File: src/rtl/i2c_target_mem.sv
// I2C target with a DEPTH-byte register file and an auto-incrementing pointer; 2-flop input sync + 1 edge stage.
// SDA updates one cycle after a detected SCL fall; the target never stretches SCL, so there is no backpressure.
`timescale 1ns/1ps
module i2c_target_mem #(
    parameter logic [6:0] TARGET_ADDR = 7'h22,
    parameter int         DEPTH       = 16
) (
    input  logic                     clk,
    input  logic                     rst,
    input  logic                     scl_i,
    input  logic                     sda_i,
    output logic                     sda_drive_low,
    output logic                     busy,
    output logic                     wr_strobe,
    output logic [$clog2(DEPTH)-1:0] wr_addr,
    output logic [7:0]               wr_data
);
    localparam int AW = $clog2(DEPTH);

    localparam logic [2:0] IDLE      = 3'd0;
    localparam logic [2:0] ADDR      = 3'd1;
    localparam logic [2:0] ADDR_ACK  = 3'd2;
    localparam logic [2:0] WR_BYTE   = 3'd3;
    localparam logic [2:0] WR_ACK    = 3'd4;
    localparam logic [2:0] RD_BYTE   = 3'd5;
    localparam logic [2:0] RD_ACK    = 3'd6;
    localparam logic [2:0] WAIT_STOP = 3'd7;

    logic          scl_s1_q, scl_s2_q, scl_prev_q;
    logic          sda_s1_q, sda_s2_q, sda_prev_q;
    logic [2:0]    state_q, state_d;
    logic [3:0]    cnt_q, cnt_d;
    logic [7:0]    shift_q, shift_d;
    logic [AW-1:0] ptr_q, ptr_d;
    logic          first_q, first_d;
    logic          sda_low_q, sda_low_d;
    logic          busy_q, busy_d;
    logic          wr_strobe_q, wr_strobe_d;
    logic [AW-1:0] wr_addr_q, wr_addr_d;
    logic [7:0]    wr_data_q, wr_data_d;
    logic          mem_we;
    logic [7:0]    mem_q [DEPTH];

    logic       scl_rise, scl_fall, start_det, stop_det;
    logic [7:0] rx_byte, rd_byte;

    assign scl_rise  = scl_s2_q & ~scl_prev_q;
    assign scl_fall  = ~scl_s2_q & scl_prev_q;
    assign start_det = scl_s2_q & scl_prev_q & sda_prev_q & ~sda_s2_q;
    assign stop_det  = scl_s2_q & scl_prev_q & ~sda_prev_q & sda_s2_q;
    assign rx_byte   = {shift_q[6:0], sda_s2_q};
    assign rd_byte   = mem_q[ptr_q];

    always_comb begin
        state_d     = state_q;
        cnt_d       = cnt_q;
        shift_d     = shift_q;
        ptr_d       = ptr_q;
        first_d     = first_q;
        sda_low_d   = sda_low_q;
        busy_d      = busy_q;
        wr_strobe_d = 1'b0;
        wr_addr_d   = wr_addr_q;
        wr_data_d   = wr_data_q;
        mem_we      = 1'b0;
        if (stop_det) begin
            state_d   = IDLE;
            sda_low_d = 1'b0;
            busy_d    = 1'b0;
        end else if (start_det) begin
            state_d   = ADDR;
            cnt_d     = 4'd0;
            sda_low_d = 1'b0;
        end else begin
            case (state_q)
                ADDR: begin
                    if (scl_rise) begin
                        shift_d = rx_byte;
                        cnt_d   = cnt_q + 4'd1;
                        if (cnt_q == 4'd7) begin
                            if (rx_byte[7:1] == TARGET_ADDR) begin
                                state_d = ADDR_ACK;
                            end else begin
                                state_d = WAIT_STOP;
                                busy_d  = 1'b0;
                            end
                        end
                    end
                end
                // sda_low_q tells which SCL fall this is: end of bit 8 (start ACK) or end of bit 9.
                ADDR_ACK: begin
                    if (scl_fall) begin
                        if (!sda_low_q) begin
                            sda_low_d = 1'b1;
                            busy_d    = 1'b1;
                        end else begin
                            cnt_d = 4'd0;
                            if (shift_q[0]) begin
                                state_d   = RD_BYTE;
                                shift_d   = rd_byte;
                                sda_low_d = ~rd_byte[7];
                            end else begin
                                state_d   = WR_BYTE;
                                first_d   = 1'b1;
                                sda_low_d = 1'b0;
                            end
                        end
                    end
                end
                WR_BYTE: begin
                    if (scl_rise) begin
                        shift_d = rx_byte;
                        cnt_d   = cnt_q + 4'd1;
                        if (cnt_q == 4'd7) begin
                            state_d = WR_ACK;
                            if (first_q) begin
                                ptr_d   = rx_byte[AW-1:0];
                                first_d = 1'b0;
                            end else begin
                                mem_we      = 1'b1;
                                wr_strobe_d = 1'b1;
                                wr_addr_d   = ptr_q;
                                wr_data_d   = rx_byte;
                                ptr_d       = ptr_q + 1'b1;
                            end
                        end
                    end
                end
                WR_ACK: begin
                    if (scl_fall) begin
                        if (!sda_low_q) begin
                            sda_low_d = 1'b1;
                        end else begin
                            sda_low_d = 1'b0;
                            state_d   = WR_BYTE;
                            cnt_d     = 4'd0;
                        end
                    end
                end
                RD_BYTE: begin
                    if (scl_rise) begin
                        cnt_d = cnt_q + 4'd1;
                        if (cnt_q == 4'd7) begin
                            ptr_d = ptr_q + 1'b1;
                        end
                    end else if (scl_fall) begin
                        if (cnt_q == 4'd8) begin
                            sda_low_d = 1'b0;
                            state_d   = RD_ACK;
                        end else begin
                            shift_d   = {shift_q[6:0], shift_q[7]};
                            sda_low_d = ~shift_q[6];
                        end
                    end
                end
                RD_ACK: begin
                    if (scl_rise && sda_s2_q) begin
                        state_d = WAIT_STOP;
                    end else if (scl_fall) begin
                        state_d   = RD_BYTE;
                        cnt_d     = 4'd0;
                        shift_d   = rd_byte;
                        sda_low_d = ~rd_byte[7];
                    end
                end
                default: begin
                end
            endcase
        end
    end

    always_ff @(posedge clk or posedge rst) begin
        if (rst) begin
            scl_s1_q    <= 1'b1;
            scl_s2_q    <= 1'b1;
            scl_prev_q  <= 1'b1;
            sda_s1_q    <= 1'b1;
            sda_s2_q    <= 1'b1;
            sda_prev_q  <= 1'b1;
            state_q     <= IDLE;
            cnt_q       <= 4'd0;
            shift_q     <= 8'd0;
            ptr_q       <= '0;
            first_q     <= 1'b0;
            sda_low_q   <= 1'b0;
            busy_q      <= 1'b0;
            wr_strobe_q <= 1'b0;
            wr_addr_q   <= '0;
            wr_data_q   <= 8'd0;
        end else begin
            scl_s1_q    <= scl_i;
            scl_s2_q    <= scl_s1_q;
            scl_prev_q  <= scl_s2_q;
            sda_s1_q    <= sda_i;
            sda_s2_q    <= sda_s1_q;
            sda_prev_q  <= sda_s2_q;
            state_q     <= state_d;
            cnt_q       <= cnt_d;
            shift_q     <= shift_d;
            ptr_q       <= ptr_d;
            first_q     <= first_d;
            sda_low_q   <= sda_low_d;
            busy_q      <= busy_d;
            wr_strobe_q <= wr_strobe_d;
            wr_addr_q   <= wr_addr_d;
            wr_data_q   <= wr_data_d;
        end
    end

    // Register file contents are deliberately left unreset.
    always_ff @(posedge clk) begin
        if (mem_we) begin
            mem_q[ptr_q] <= rx_byte;
        end
    end

    assign sda_drive_low = sda_low_q;
    assign busy          = busy_q;
    assign wr_strobe     = wr_strobe_q;
    assign wr_addr       = wr_addr_q;
    assign wr_data       = wr_data_q;
endmodule

File: config.mk
export PLATFORM = asap7
export DESIGN_NAME = i2c_target_mem
export DESIGN_NICKNAME = d
export VERILOG_FILES = /design/src/rtl/i2c_target_mem.sv
export SDC_FILE = /design/constraint.sdc
export NUM_CORES = 1
export LEC_CHECK = 0
export CORE_MARGIN = 1
export CORE_UTILIZATION = 57
export CORNER = TC
export DETAILED_ROUTE_END_ITERATION = 8
export DONT_BUFFER_PORTS = 1
export GPL_ROUTABILITY_DRIVEN = 0
export PLACE_DENSITY = 0.86
export SYNTH_ARGS = -nofsm -noshare
export SYNTH_HDL_FRONTEND = slang
export SYNTH_SLANG_ARGS = --single-unit
File: constraint.sdc
# times in ps, capacitances in fF
create_clock -name clk -period 300 [get_ports clk]
set_input_delay 15 -clock clk [delete_from_list [all_inputs] [get_ports clk]]
set_output_delay 15 -clock clk [all_outputs]
set_load 1 [all_outputs]
After elaboration in Yosys (flattened, before gate mapping)
Memory sizes are Yosys's and may differ from the RTL's. Cells that the tools add are included.

Equality and inequality tests: 48. Reductions and logical operators: 20. Bitwise gates (word level): 16. $add $sub $neg: 2. Muxes and demuxes: 76.

Operators with widths (number): 2-to-1 mux 8 bit (9); inequality test 4 bit, second input constant (13); 2-to-1 mux 3 bit (17); 2-to-1 mux 4 bit (11); 2-to-1 mux 1 bit (32); one-hot mux 8 bit (4 select lines) (1); AND reduction 7 bit (4); inequality test 2 bit, second input constant (13); inequality test 3 bit, second input constant (7); one-hot mux 3 bit (6 select lines) (1); AND reduction 13 bit (1); one-hot mux 4 bit (3 select lines) (1); AND reduction 12 bit (1); AND reduction 11 bit (1); equality test 3 bit, second input constant (3); inequality test 3 x 1 -> 1 bit, second input constant (3); NOT 1 bit (9); adder 4 x 1 -> 4 bit, second input constant (2); one-hot mux 4 bit (2 select lines) (1); AND reduction 8 bit (1); nonzero test 4 bit (2); nonzero test 8 bit (1); bitwise AND 1 bit (7); equality test 7 x 6 -> 1 bit, second input constant (1); 15 further kinds (20).

Bits in writable memories: 128. Logic and storage cells: 180. Input port bits: 4. Memories kept: 1. Register bits: 41.

Memories: mem_q (words 16, width 8, rd ports 1, clocked after Yosys merged registers in 0, write ports 1, RTL line 42) `logic [7:0] mem_q [DEPTH];`.

Logic depth before layout (Yosys ltp)
Gate-level depths: netlist of the first run.

Word-level depth: 8. Mapped depth: 10.

Least setup slack after synthesis of the first run
No wires, ideal clock.

Path kind: register to register. From: register cnt_q[0]. To: memory mem_q[12][7]. Setup time: 19.5 ps. Arrival time: 304.4 ps. Path buffers: 2. Required time: 280.5 ps. Period minus slack after synthesis: 324.0 ps. Stages on the path, launching flop included: 9. Path slack: -24.0 ps. Cells stage by stage: DFFASRHQNx1 > NOR3x2 > AND4x2 > NAND3x2 > BUFx6f > OR4x2 > BUFx6f > NAND2x1 > OA21x2.

Word-level cells in the longest chain between the ends: 8.

Ends and longest elaborated chain: start, declared (RTL line 32) `logic [3:0] cnt_q, cnt_d;`; start signal, assigned (RTL line 198) `cnt_q <= cnt_d;`; equality test 4 x 3 -> 1 bit (RTL line 114) `if (cnt_q == 4'd7) begin`; 2-to-1 mux 1 bit (RTL line 114); 2-to-1 mux 1 bit (RTL line 111) `if (scl_rise) begin`; 2-to-1 mux 1 bit (RTL line 75) `case (state_q)`; 2-to-1 mux 1 bit (RTL line 70) `end else if (start_det) begin`; 2-to-1 mux 1 bit (RTL line 66) `if (stop_det) begin`; 2-to-1 mux 1 bit (RTL line 212) `if (mem_we) begin`; 2-to-1 mux 1 bit (implied by the code) (RTL line 213) `mem_q[ptr_q] <= rx_byte;`; end, declared (RTL line 42).

Every way passes these cells.

Worst setup path after layout of the first run
From: register ptr_q[1]. To: register shift_q[2].

Word-level cells in the longest chain between the ends: 5. Elaborated cells between the ends (all ways): 7. Those cells by class: mux: 6; memory: 1.

Ends and longest elaborated chain: start, declared (RTL line 34) `logic [AW-1:0] ptr_q, ptr_d;`; start signal, assigned (RTL line 200) `ptr_q <= ptr_d;`; memory read (16 x 8 bit) *; 2-to-1 mux 8 bit (RTL line 98) `if (shift_q[0]) begin`; 2-to-1 mux 8 bit (RTL line 93) `if (!sda_low_q) begin`; 2-to-1 mux 8 bit (RTL line 92) `if (scl_fall) begin`; one-hot mux 8 bit (4 select lines) * (RTL line 75); end signal, assigned (RTL line 199) `shift_q <= shift_d;`; end, declared (RTL line 33) `logic [7:0] shift_q, shift_d;`.

Mark *: on every way between the ends. The rest lies on a longest branch, timed or not. The select of a mux whose other input is x is not followed. A chain may end at the register's enable or synchronous reset.

==> results of run 1 <==
[through the flow]
stage / utilization / hold slack [ps]
floorplan: - / 4.62
global placement: 0.606 / 4.68
detailed placement: 0.606 / 4.67
CTS: 0.645 / 11.0
global route: 0.671 / 8.60
finish: 0.671 / 11.2
[sequential cells by signal (all words and copies together) (netlist names), 3 cells and up]
signal   count
wr_data      8
wr_addr      4
state_q      3
ptr_q        4
shift_q      8
mem_q      128
cnt_q        4
[metal layers]
| layer | up-vias | global-route usage |
|---|---|---|
| M1 | 3484 | - |
| M2 | 5110 | 0.258 |
| M3 | 750 | 0.226 |
| M4 | 48 | 0.0253 |
| M5 | 0 | 0.0262 |
| M6 | 0 | 0 |
| M7 | - | 0 |
[where the power goes]
| part | leakage [uW] | switching [uW] | internal, uW | total [uW] |
|---|---|---|---|---|
| sequential | 0.0340 | 31.9 | 675 | 707 |
| combinational | 0.120 | 432 | 333 | 765 |
| clock | 0.00742 | 305 | 271 | 577 |
[how the worst max path moves through the flow]
stage	start	endpoint	slack [ps]	depth (start not counted)
after global routing	cnt_q[0]	mem_q[10][6]	-18	8
after floorplan	cnt_q[0]	mem_q[12][7]	-23	8
after global placement	cnt_q[1]	wr_data[0]	-7	8
after detailed placement	cnt_q[2]	wr_data[0]	-11	8
after CTS	cnt_q[0]	mem_q[10][6]	-5	8
final	ptr_q[1]	shift_q[2]	-9	9
[critical path: stages, from the launching register on]
cell and delay, ps:
DFFASRHQNx1 74, BUFx10 36, BUFx6f 20, BUFx12f 19
BUFx12f 18, BUFx6f 16, OA211x2 31, OR3x1 34
AO21x1 23, OA21x2 23
[final cells by class]
type,instances,area (sq um),share of cell area
timing repair inverter,1,0.0437,0.000295
clock inverter,15,3.19,0.0215
sequential,169,52.9,0.356
timing repair buffer,130,14.8,0.0999
multi-input combinational,645,64.6,0.435
tie,41,1.79,0.0121
inverter,100,4.55,0.0306
clock buffer,17,3.37,0.0227
tap,110,3.21,0.0216
[cell usage after synthesis, types with 9 or more instances]
master,number
NAND2x1,225
OA21x2,167
DFFHQNx1,128
INVx1,98
AO21x1,47
BUFx2,45
OA211x2,42
DFFASRHQNx1,41
NOR2x1,29
OR3x1,24
BUFx3,22
AND2x2,21
AND3x1,15
OR4x1,11
AO32x1,9
[kinds of logic (layout without fill, tap and decap cells)]
kind of cell / Yosys count / in the layout
other cells: 1 / 41
compound gates: 300 / 300
flops: 169 / 169
simple gates: 342 / 344
xor+xnor: 1 / 1
buf+inv: 176 / 263
[layout by cell type (no fill, tap or decap), types with 4 or more instances in the layout]
| master | synthesis | final |
|---|---|---|
| OR3x1 | 24 | 24 |
| INVx5 | 1 | 6 |
| CKINVDCx6p67 | 0 | 4 |
| NAND2x1 | 225 | 207 |
| OR4x1 | 11 | 11 |
| AND2x2 | 21 | 20 |
| OA21x2 | 167 | 167 |
| INVx1 | 98 | 95 |
| TIEHIx1 | 1 | 41 |
| DFFASRHQNx1 | 41 | 41 |
| AND3x1 | 15 | 14 |
| AO32x1 | 9 | 9 |
| BUFx12f | 1 | 9 |
| DFFHQNx1 | 128 | 128 |
| AOI21x1 | 5 | 5 |
| OAI22x1 | 5 | 5 |
| AO222x2 | 7 | 7 |
| BUFx3 | 22 | 65 |
| BUFx2 | 45 | 19 |
| NAND2x2 | 0 | 18 |
| OA211x2 | 42 | 42 |
| BUFx10 | 0 | 17 |
| BUFx6f | 6 | 34 |
| AND4x1 | 7 | 5 |
| AO21x1 | 47 | 47 |
| OAI21x1 | 7 | 7 |
| NOR2x1 | 29 | 29 |
[timing repair]
action,in CTS,in global routing
cloned,1,9
endpoints found under the setup margin,70,104
setup buffers,5,24
hold buffers,18,0
resized for setup,6,50
hold endpoints to repair,34,0
pin swaps,3,18
==> flow_summary.yaml, run 1 <==
run_status:
  status: "complete, but fails checks"
  violations: "setup timing"
timing:
  finalCriticalPeriod_ps: 309
  rsz0062_at_grt: "yes"
  period_share: 1.03
  finalSetupViolCount: 58
  tightest_slew_ps: 154
  drv_slew: 0
  fmax_ghz: 3.24
  hold_viol_final: 0
  finalSetupTns_ps: -286
  worst_slew_margin_rel: 0.518
  fin_worst_skew_ps: 6.49
  setup_slack_ps: -8.64
floorplan:
  initial_core_util: 0.575
  dieArea_sq_um: 287
  ios: 19
  fp.dieW_um: 16.9
  num_rows: 55
  dieHeight_um: 16.9
  core-area_sq_um: 221
worst_setup_path:
  worstSetupPathType: "reg2reg"
  end_kind: "register"
  startpoint_type: "register"
  crit_arrival_ps: 387
  path_max_fanout: 8
  rr_endpoint: "shift_q[2]"
  cp.required_ps: 378
  r2r_cells: 9
  worstReg2RegStart: "ptr_q[1]"
  rrSetupSlack_ps: -9
yosys:
  netlist.area_leader.share: 0.294
  ys.flop_type: "DFFHQNx1"
  syn_avg_cell_area_sq_um: 0.129
  synth-seq-cells: 169
  synth_area_leaders: "DFFHQNx1 (29%), NAND2x1 (15%), OA21x2 (13%)"
  synth_simple_gate_area_share: 0.243
  syn_area_sq_um: 127
  async_reset_ff_frac: 0.243
  synth_adder_area_share: 0
  synth_top_area_cell: "DFFHQNx1"
  ys_types: 44
  synth_comb_area_leader: "compound AO/OA/AOI/OAI gates"
  yosysWarnings: 1
  yosysSeqAreaShare: 0.416
  synthXorXnorAreaFrac: 0.00126
  synth_compound_area_frac: 0.253
  synth_cells: 989
power_and_ir_drop:
  power.density_mw_per_mm2: 13800
  cellLeakagePower_uw: 0.161
  total_power_uw: 2050
  ir_worst_vdd_mv: 7.03
grt:
  grt_pass1_vias: 7884
  globalRoute.totalOverflow: 0
  track_usage: 0.110
  grt_max_degree: 33
  grt_pass1_wl_um: 3980
placed_design:
  dp_cells: 1139
  post-place-ws_ps: -11.2
  placed_cell_area_sq_um: 134
  numPortBuffers: 0
  dpl.hpwl_um: 1760
final_layout:
  fin_area_sq_um: 148
  syn2layout_area_growth_pct: 16.8
  drive_gt1_frac: 0.392
  num-nets-final: 1109
  layout.cells.non_filler: 1228
  fillCellCount: 958
  antennaDiodeCount: 0
route:
  routed_wl_um: 2780
  dr_wl_m4_um: 394
  postRouteAntennaNets: 0
  drt_iter0_markers: 220
  wire_per_inst_um: 2.27
  drtPass1Iterations: 4
  wl_m2_um: 936
  vias: 9392
  routed.top_layer: "M5"
  drc: 0
  routed-wl-m3_um: 1410
  vias_per_cell: 7.65
worst_hold_path:
  hold_class: "in2async"
cts:
  cts_tree: "built"
  numCtsBuffers: 17
  cts.sinks: 169
  htree_levels: 4
  clock_latency_ps: 87
  clkTransAtPathRegs_ps: 20
  cts-root-buf: "BUFx4"
  cts_buffer_depth: 2
flow_run:
  drv_cap: 0
Note: power is estimated with default switching activity, not from simulation.
==> run 2, diff against run 1 <==
Settings changed: CORE_UTILIZATION 57 to 64, CTS_CLUSTER_DIAMETER set to 40, PLACE_DENSITY 0.86 to 0.9.
Clock period 300 ps to 330 ps, I/O delays scaled along.
==> flow_summary.yaml, run 2 (synthesis gave the netlist of run 1 again) <==
timing:
  drv_slew: 0
  finalSetupViolCount: 0
  worst_slew_margin_rel: 0.514
  finalCriticalPeriod_ps: 325
  fin_worst_skew_ps: 6.33
  setup_slack_ps: 5.36
  period_share: 0.984
  hold_viol_final: 0
  tightest_slew_ps: 155
  fin_hold_ws_ps: 8.32
  fmax_ghz: 3.08
placed_design:
  numPortBuffers: 0
  dpl.hpwl_um: 1720
  dp_cells: 1112
  post-place-ws_ps: 11.1
worst_setup_path:
  rrSetupSlack_ps: 5
  rr_endpoint: "shift_q[6]"
  path_cells: "BUFx24, OA211x2, AO21x1, AO222x2, AO21x1, OA21x2"
  end_kind: "register"
  slowest_delay_ps: 73
  path_max_fanout: 86
  cp.required_ps: 408
  cpMostUsedCell: "AO21x1"
  crit_slowest_cell: "DFFASRHQNx1"
  worstSetupPathType: "reg2reg"
  worstReg2RegStart: "ptr_q[1]"
  startpoint_type: "register"
  cp_num_buf_inv: 1
  cp_top_family: "compound AO/OA/AOI/OAI gates"
  crit_arrival_ps: 403
  r2r_cells: 6
power_and_ir_drop:
  total_power_uw: 1840
  power.density_mw_per_mm2: 13300
  ir_worst_vdd_mv: 5.34
  cellLeakagePower_uw: 0.140
final_layout:
  antennaDiodeCount: 0
  syn2layout_area_growth_pct: 9.09
  fillCellCount: 898
  num-nets-final: 1052
  largest_register: "mem_q"
  layout.cells.non_filler: 1162
  mostFrequentLayoutCells: "NAND2x1 (225), OA21x2 (167), DFFHQNx1 (128)"
  final_core_util: 0.717
  largest_register_ffs: 128
  final_common_cell: "NAND2x1"
  drive_gt1_frac: 0.340
  multi_input_area_sq_um: 63.3
  seqCellArea_sq_um: 52.9
route:
  routed_wl_um: 2550
  dr_wl_m4_um: 374
  postRouteAntennaNets: 0
  vias: 8885
  vias_per_cell: 7.65
  wl_m2_um: 868
  routed-wl-m3_um: 1260
  drc: 0
  drtPass1Iterations: 4
  wire_per_inst_um: 2.19
  drt_iter0_markers: 272
cts:
  cts_buffer_depth: 2
  htree_levels: 4
  cts-root-buf: "BUFx4"
  numCtsBuffers: 17
  cts_tree: "built"
  cts.sinks: 169
  clkTransAtPathRegs_ps: 18
  clock_latency_ps: 86
floorplan:
  ios: 19
  core-area_sq_um: 193
  dieHeight_um: 16.1
  initial_core_util: 0.658
  fp.dieW_um: 16.1
  dieArea_sq_um: 259
  num_rows: 51
worst_hold_path:
  hold_class: "in2async"
grt:
  grt_pass1_vias: 7736
  globalRoute.totalOverflow: 0
  grt_pass1_wl_um: 3980
  track_usage: 0.120
  grt_max_degree: 87
run_status:
  status: "finished, final reports clean"
flow_run:
  drv_cap: 0
## run 2: changes by cell type in the layout (fill, tap and decap cells not counted), moves of 3 or more
cell,previous run,this run
NAND2x1,207,225
CKINVDCx6p67,4,1
BUFx6f,34,5
BUFx3,65,52
BUFx12f,9,0
NAND2x2,18,0
CKINVDCx8,3,0
INVx4,3,0
BUFx24,0,4
INVx5,6,3
## run 2: how the worst max path moves through the flow
| stage | from | end | cells after the start |
|---|---|---|---|
| after global routing | ptr_q[1] | shift_q[7] | 7 |
| final | ptr_q[1] | shift_q[6] | 6 |
| after detailed placement | cnt_q[2] | mem_q[7][3] | 7 |
| after global placement | scl_s2_q | shift_q[1] | 8 |
| after CTS | scl_s2_q | shift_q[1] | 8 |
| after floorplan | cnt_q[0] | mem_q[12][7] | 8 |
## run 2: timing repair
action                                 in CTS  in global routing
setup endpoints to repair                   0                 15
setup buffers                               0                  1
endpoints found under the hold margin      43                  0
hold buffers                               18                  0
gates resized for setup                     0                  3
## run 2: area by class of cell
type	count	share of cell area
multi-input combinational	643	0.457
sequential	169	0.381
timing repair buffer	76	0.0507
clock buffer	23	0.0359
inverter	100	0.0323
tap	102	0.0214
tie	41	0.0129
clock inverter	8	0.00904
## run 2: power by group
part	leakage, uW	internal (uW)	total [uW]	switching [uW]
logic	0.0978	249	617	368
clock network	0.00855	331	576	245
registers	0.0340	616	651	35.9
## run 2: worst min-delay path, cell delays in order
cell	delay, ps
BUFx2	15
BUFx2	17
BUFx2	17
BUFx2	18
INVx2	7
BUFx2	28
## run 2: stage by stage
step / cell area (sq um) / setup TNS [ps]
2_1_floorplan: 129 / 0
3_3_place_gp: 131 / 0
3_5_place_dp: 131 / 0
4_1_cts: 138 / 0
5_1_grt: 139 / -12.6
6_report: 139 / 0
## run 2: per-layer routing
layer	up-vias	GRT usage	part of all wire
M1	3366	-	-
M2	4755	0.283	0.34
M3	711	0.240	0.49
M4	53	0.0336	0.15
M5	0	0.0261	0.017
M6	0	0	0
M7	-	0	0
==> run 3, diff against run 2 <==
Settings changed: CORE_UTILIZATION 64 to 55, PLACE_DENSITY 0.9 to 0.81.
==> flow_summary.yaml, run 3 (synthesis gave the netlist of run 1 again) <==
floorplan:
  dieHeight_um: 17.2
  ios: 19
  core-area_sq_um: 229
  dieArea_sq_um: 296
  num_rows: 56
  initial_core_util: 0.554
  fp.dieW_um: 17.2
worst_setup_path:
  cp_top_family: "compound AO/OA/AOI/OAI gates"
  worstSetupPathType: "reg2reg"
  path_cells: "INVx1, AND3x1, AO221x1, AO211x2, BUFx3, OA21x2"
  cp.required_ps: 395
  slowest_delay_ps: 76
  cp_num_buf_inv: 2
  startpoint_type: "register"
  crit_arrival_ps: 387
  end_kind: "register"
  path_max_fanout: 12
  crit_slowest_cell: "DFFASRHQNx1"
route:
  drt_iter0_markers: 171
  routed.top_layer: "M5"
  routed_wl_um: 2510
  drtPass1Iterations: 4
  drc: 0
  wire_per_inst_um: 2.13
  vias_per_cell: 7.48
  vias: 8823
  routed-wl-m3_um: 1250
  dr_wl_m4_um: 274
  postRouteAntennaNets: 0
  wl_m2_um: 938
power_and_ir_drop:
  cellLeakagePower_uw: 0.141
  power.density_mw_per_mm2: 12800
  ir_worst_vdd_mv: 7.50
cts:
  cts_buffer_depth: 2
  cts-root-buf: "BUFx4"
  cts.sinks: 169
  htree_levels: 4
  numCtsBuffers: 17
  cts_tree: "built"
  clkTransAtPathRegs_ps: 20
  clock_latency_ps: 89
grt:
  grt_pass1_vias: 7800
  globalRoute.totalOverflow: 0
  grt_max_degree: 26
  grt_pass1_wl_um: 3950
  track_usage: 0.103
placed_design:
  numPortBuffers: 0
  dp_cells: 1128
  dpl.hpwl_um: 1700
run_status:
  status: "finished, final reports clean"
timing:
  tightest_slew_ps: 91.0
  drv_slew: 0
  finalSetupViolCount: 0
  finalSetupTns_ps: 0
  finalCriticalPeriod_ps: 322
  fin_hold_ws_ps: 8.57
  period_share: 0.975
  worst_slew_margin_rel: 0.716
  rsz0062_at_grt: "no"
  fin_worst_skew_ps: 9.30
  hold_viol_final: 0
  fmax_ghz: 3.11
final_layout:
  final_common_cell: "NAND2x1"
  antennaDiodeCount: 0
  syn2layout_area_growth_pct: 10.1
  seqCellArea_sq_um: 52.9
  num-nets-final: 1059
  drive_gt1_frac: 0.345
  multi_input_area_sq_um: 63.3
  fillCellCount: 1113
  layout.cells.non_filler: 1180
  largest_register_ffs: 128
  largest_register: "mem_q"
  mostFrequentLayoutCells: "NAND2x1 (225), OA21x2 (167), DFFHQNx1 (128)"
flow_run:
  drv_cap: 0
worst_hold_path:
  hold_class: "in2async"
[run 3: cell types whose count changed in the layout (fill, tap and decap cells not counted)]
cell | previous run | this run
BUFx2 | 19 | 20
BUFx24 | 4 | 0
BUFx3 | 52 | 51
BUFx4f | 2 | 0
BUFx6f | 5 | 13
CKINVDCx10 | 0 | 2
CKINVDCx6p67 | 1 | 3
INVx3 | 3 | 1
INVx4 | 0 | 1
INVx5 | 3 | 4
INVx6 | 2 | 1
INVx8 | 0 | 3
[run 3: routing by layer]
metal  GRT usage  up-vias
M1             -     3381
M2         0.248     4890
M3         0.212      516
M4        0.0217       36
M5        0.0212        0
M6             0        0
M7             0        -
[run 3: worst register-to-register path: cells and delay by family (launching register included)]
family	cells	stage delay [ps]
compound gates	3	107
simple gates	1	42
flops	1	76
buf+inv	2	77
[run 3: timing repair]
action / in CTS / in global routing
hold endpoints to repair: 43 / 0
gates resized for setup: 1 / 3
hold buffers: 19 / 0
setup buffers: 0 / 1
endpoints found under the setup margin: 1 / 67
[run 3: per-stage QoR]
step	util	area [sq um]	worst slack [ps]	power, uW
floorplan	-	129	6.02	1150
global placement	0.575	132	9.26	1260
detailed placement	0.575	132	1.82	1260
CTS	0.609	140	2.85	1790
global route	0.610	140	0.169	1830
finish	0.610	140	8.18	1790
[run 3: cell type report]
cell class                      count  area share
Multi-Input combinational cell    643       0.453
Sequential cell                   169       0.378
Clock buffer                       18      0.0246
Tie cell                           41      0.0128
Tap cell                          112      0.0233
Timing Repair Buffer               83      0.0553
Clock inverter                     14      0.0215
Inverter                          100      0.0321
[run 3: worst paths after layout]
check	startpoint	end	slack, ps	depth (start not counted)
setup / recovery	state_q[2]	shift_q[2]	8	6
min in group clk	scl_i	scl_s1_q	15	6
max in group asynchronous	rst	wr_addr[0]	242	7
setup reg to reg	state_q[2]	shift_q[2]	8	6
hold reg to reg	sda_s1_q	sda_s2_q	46	1
hold / removal	rst	wr_addr[2]	9	6
[run 3: power breakdown]
part / internal (uW) / switching, uW / total (uW)
logic: 251 / 361 / 613
clock network: 250 / 280 / 531
registers: 614 / 32.7 / 647
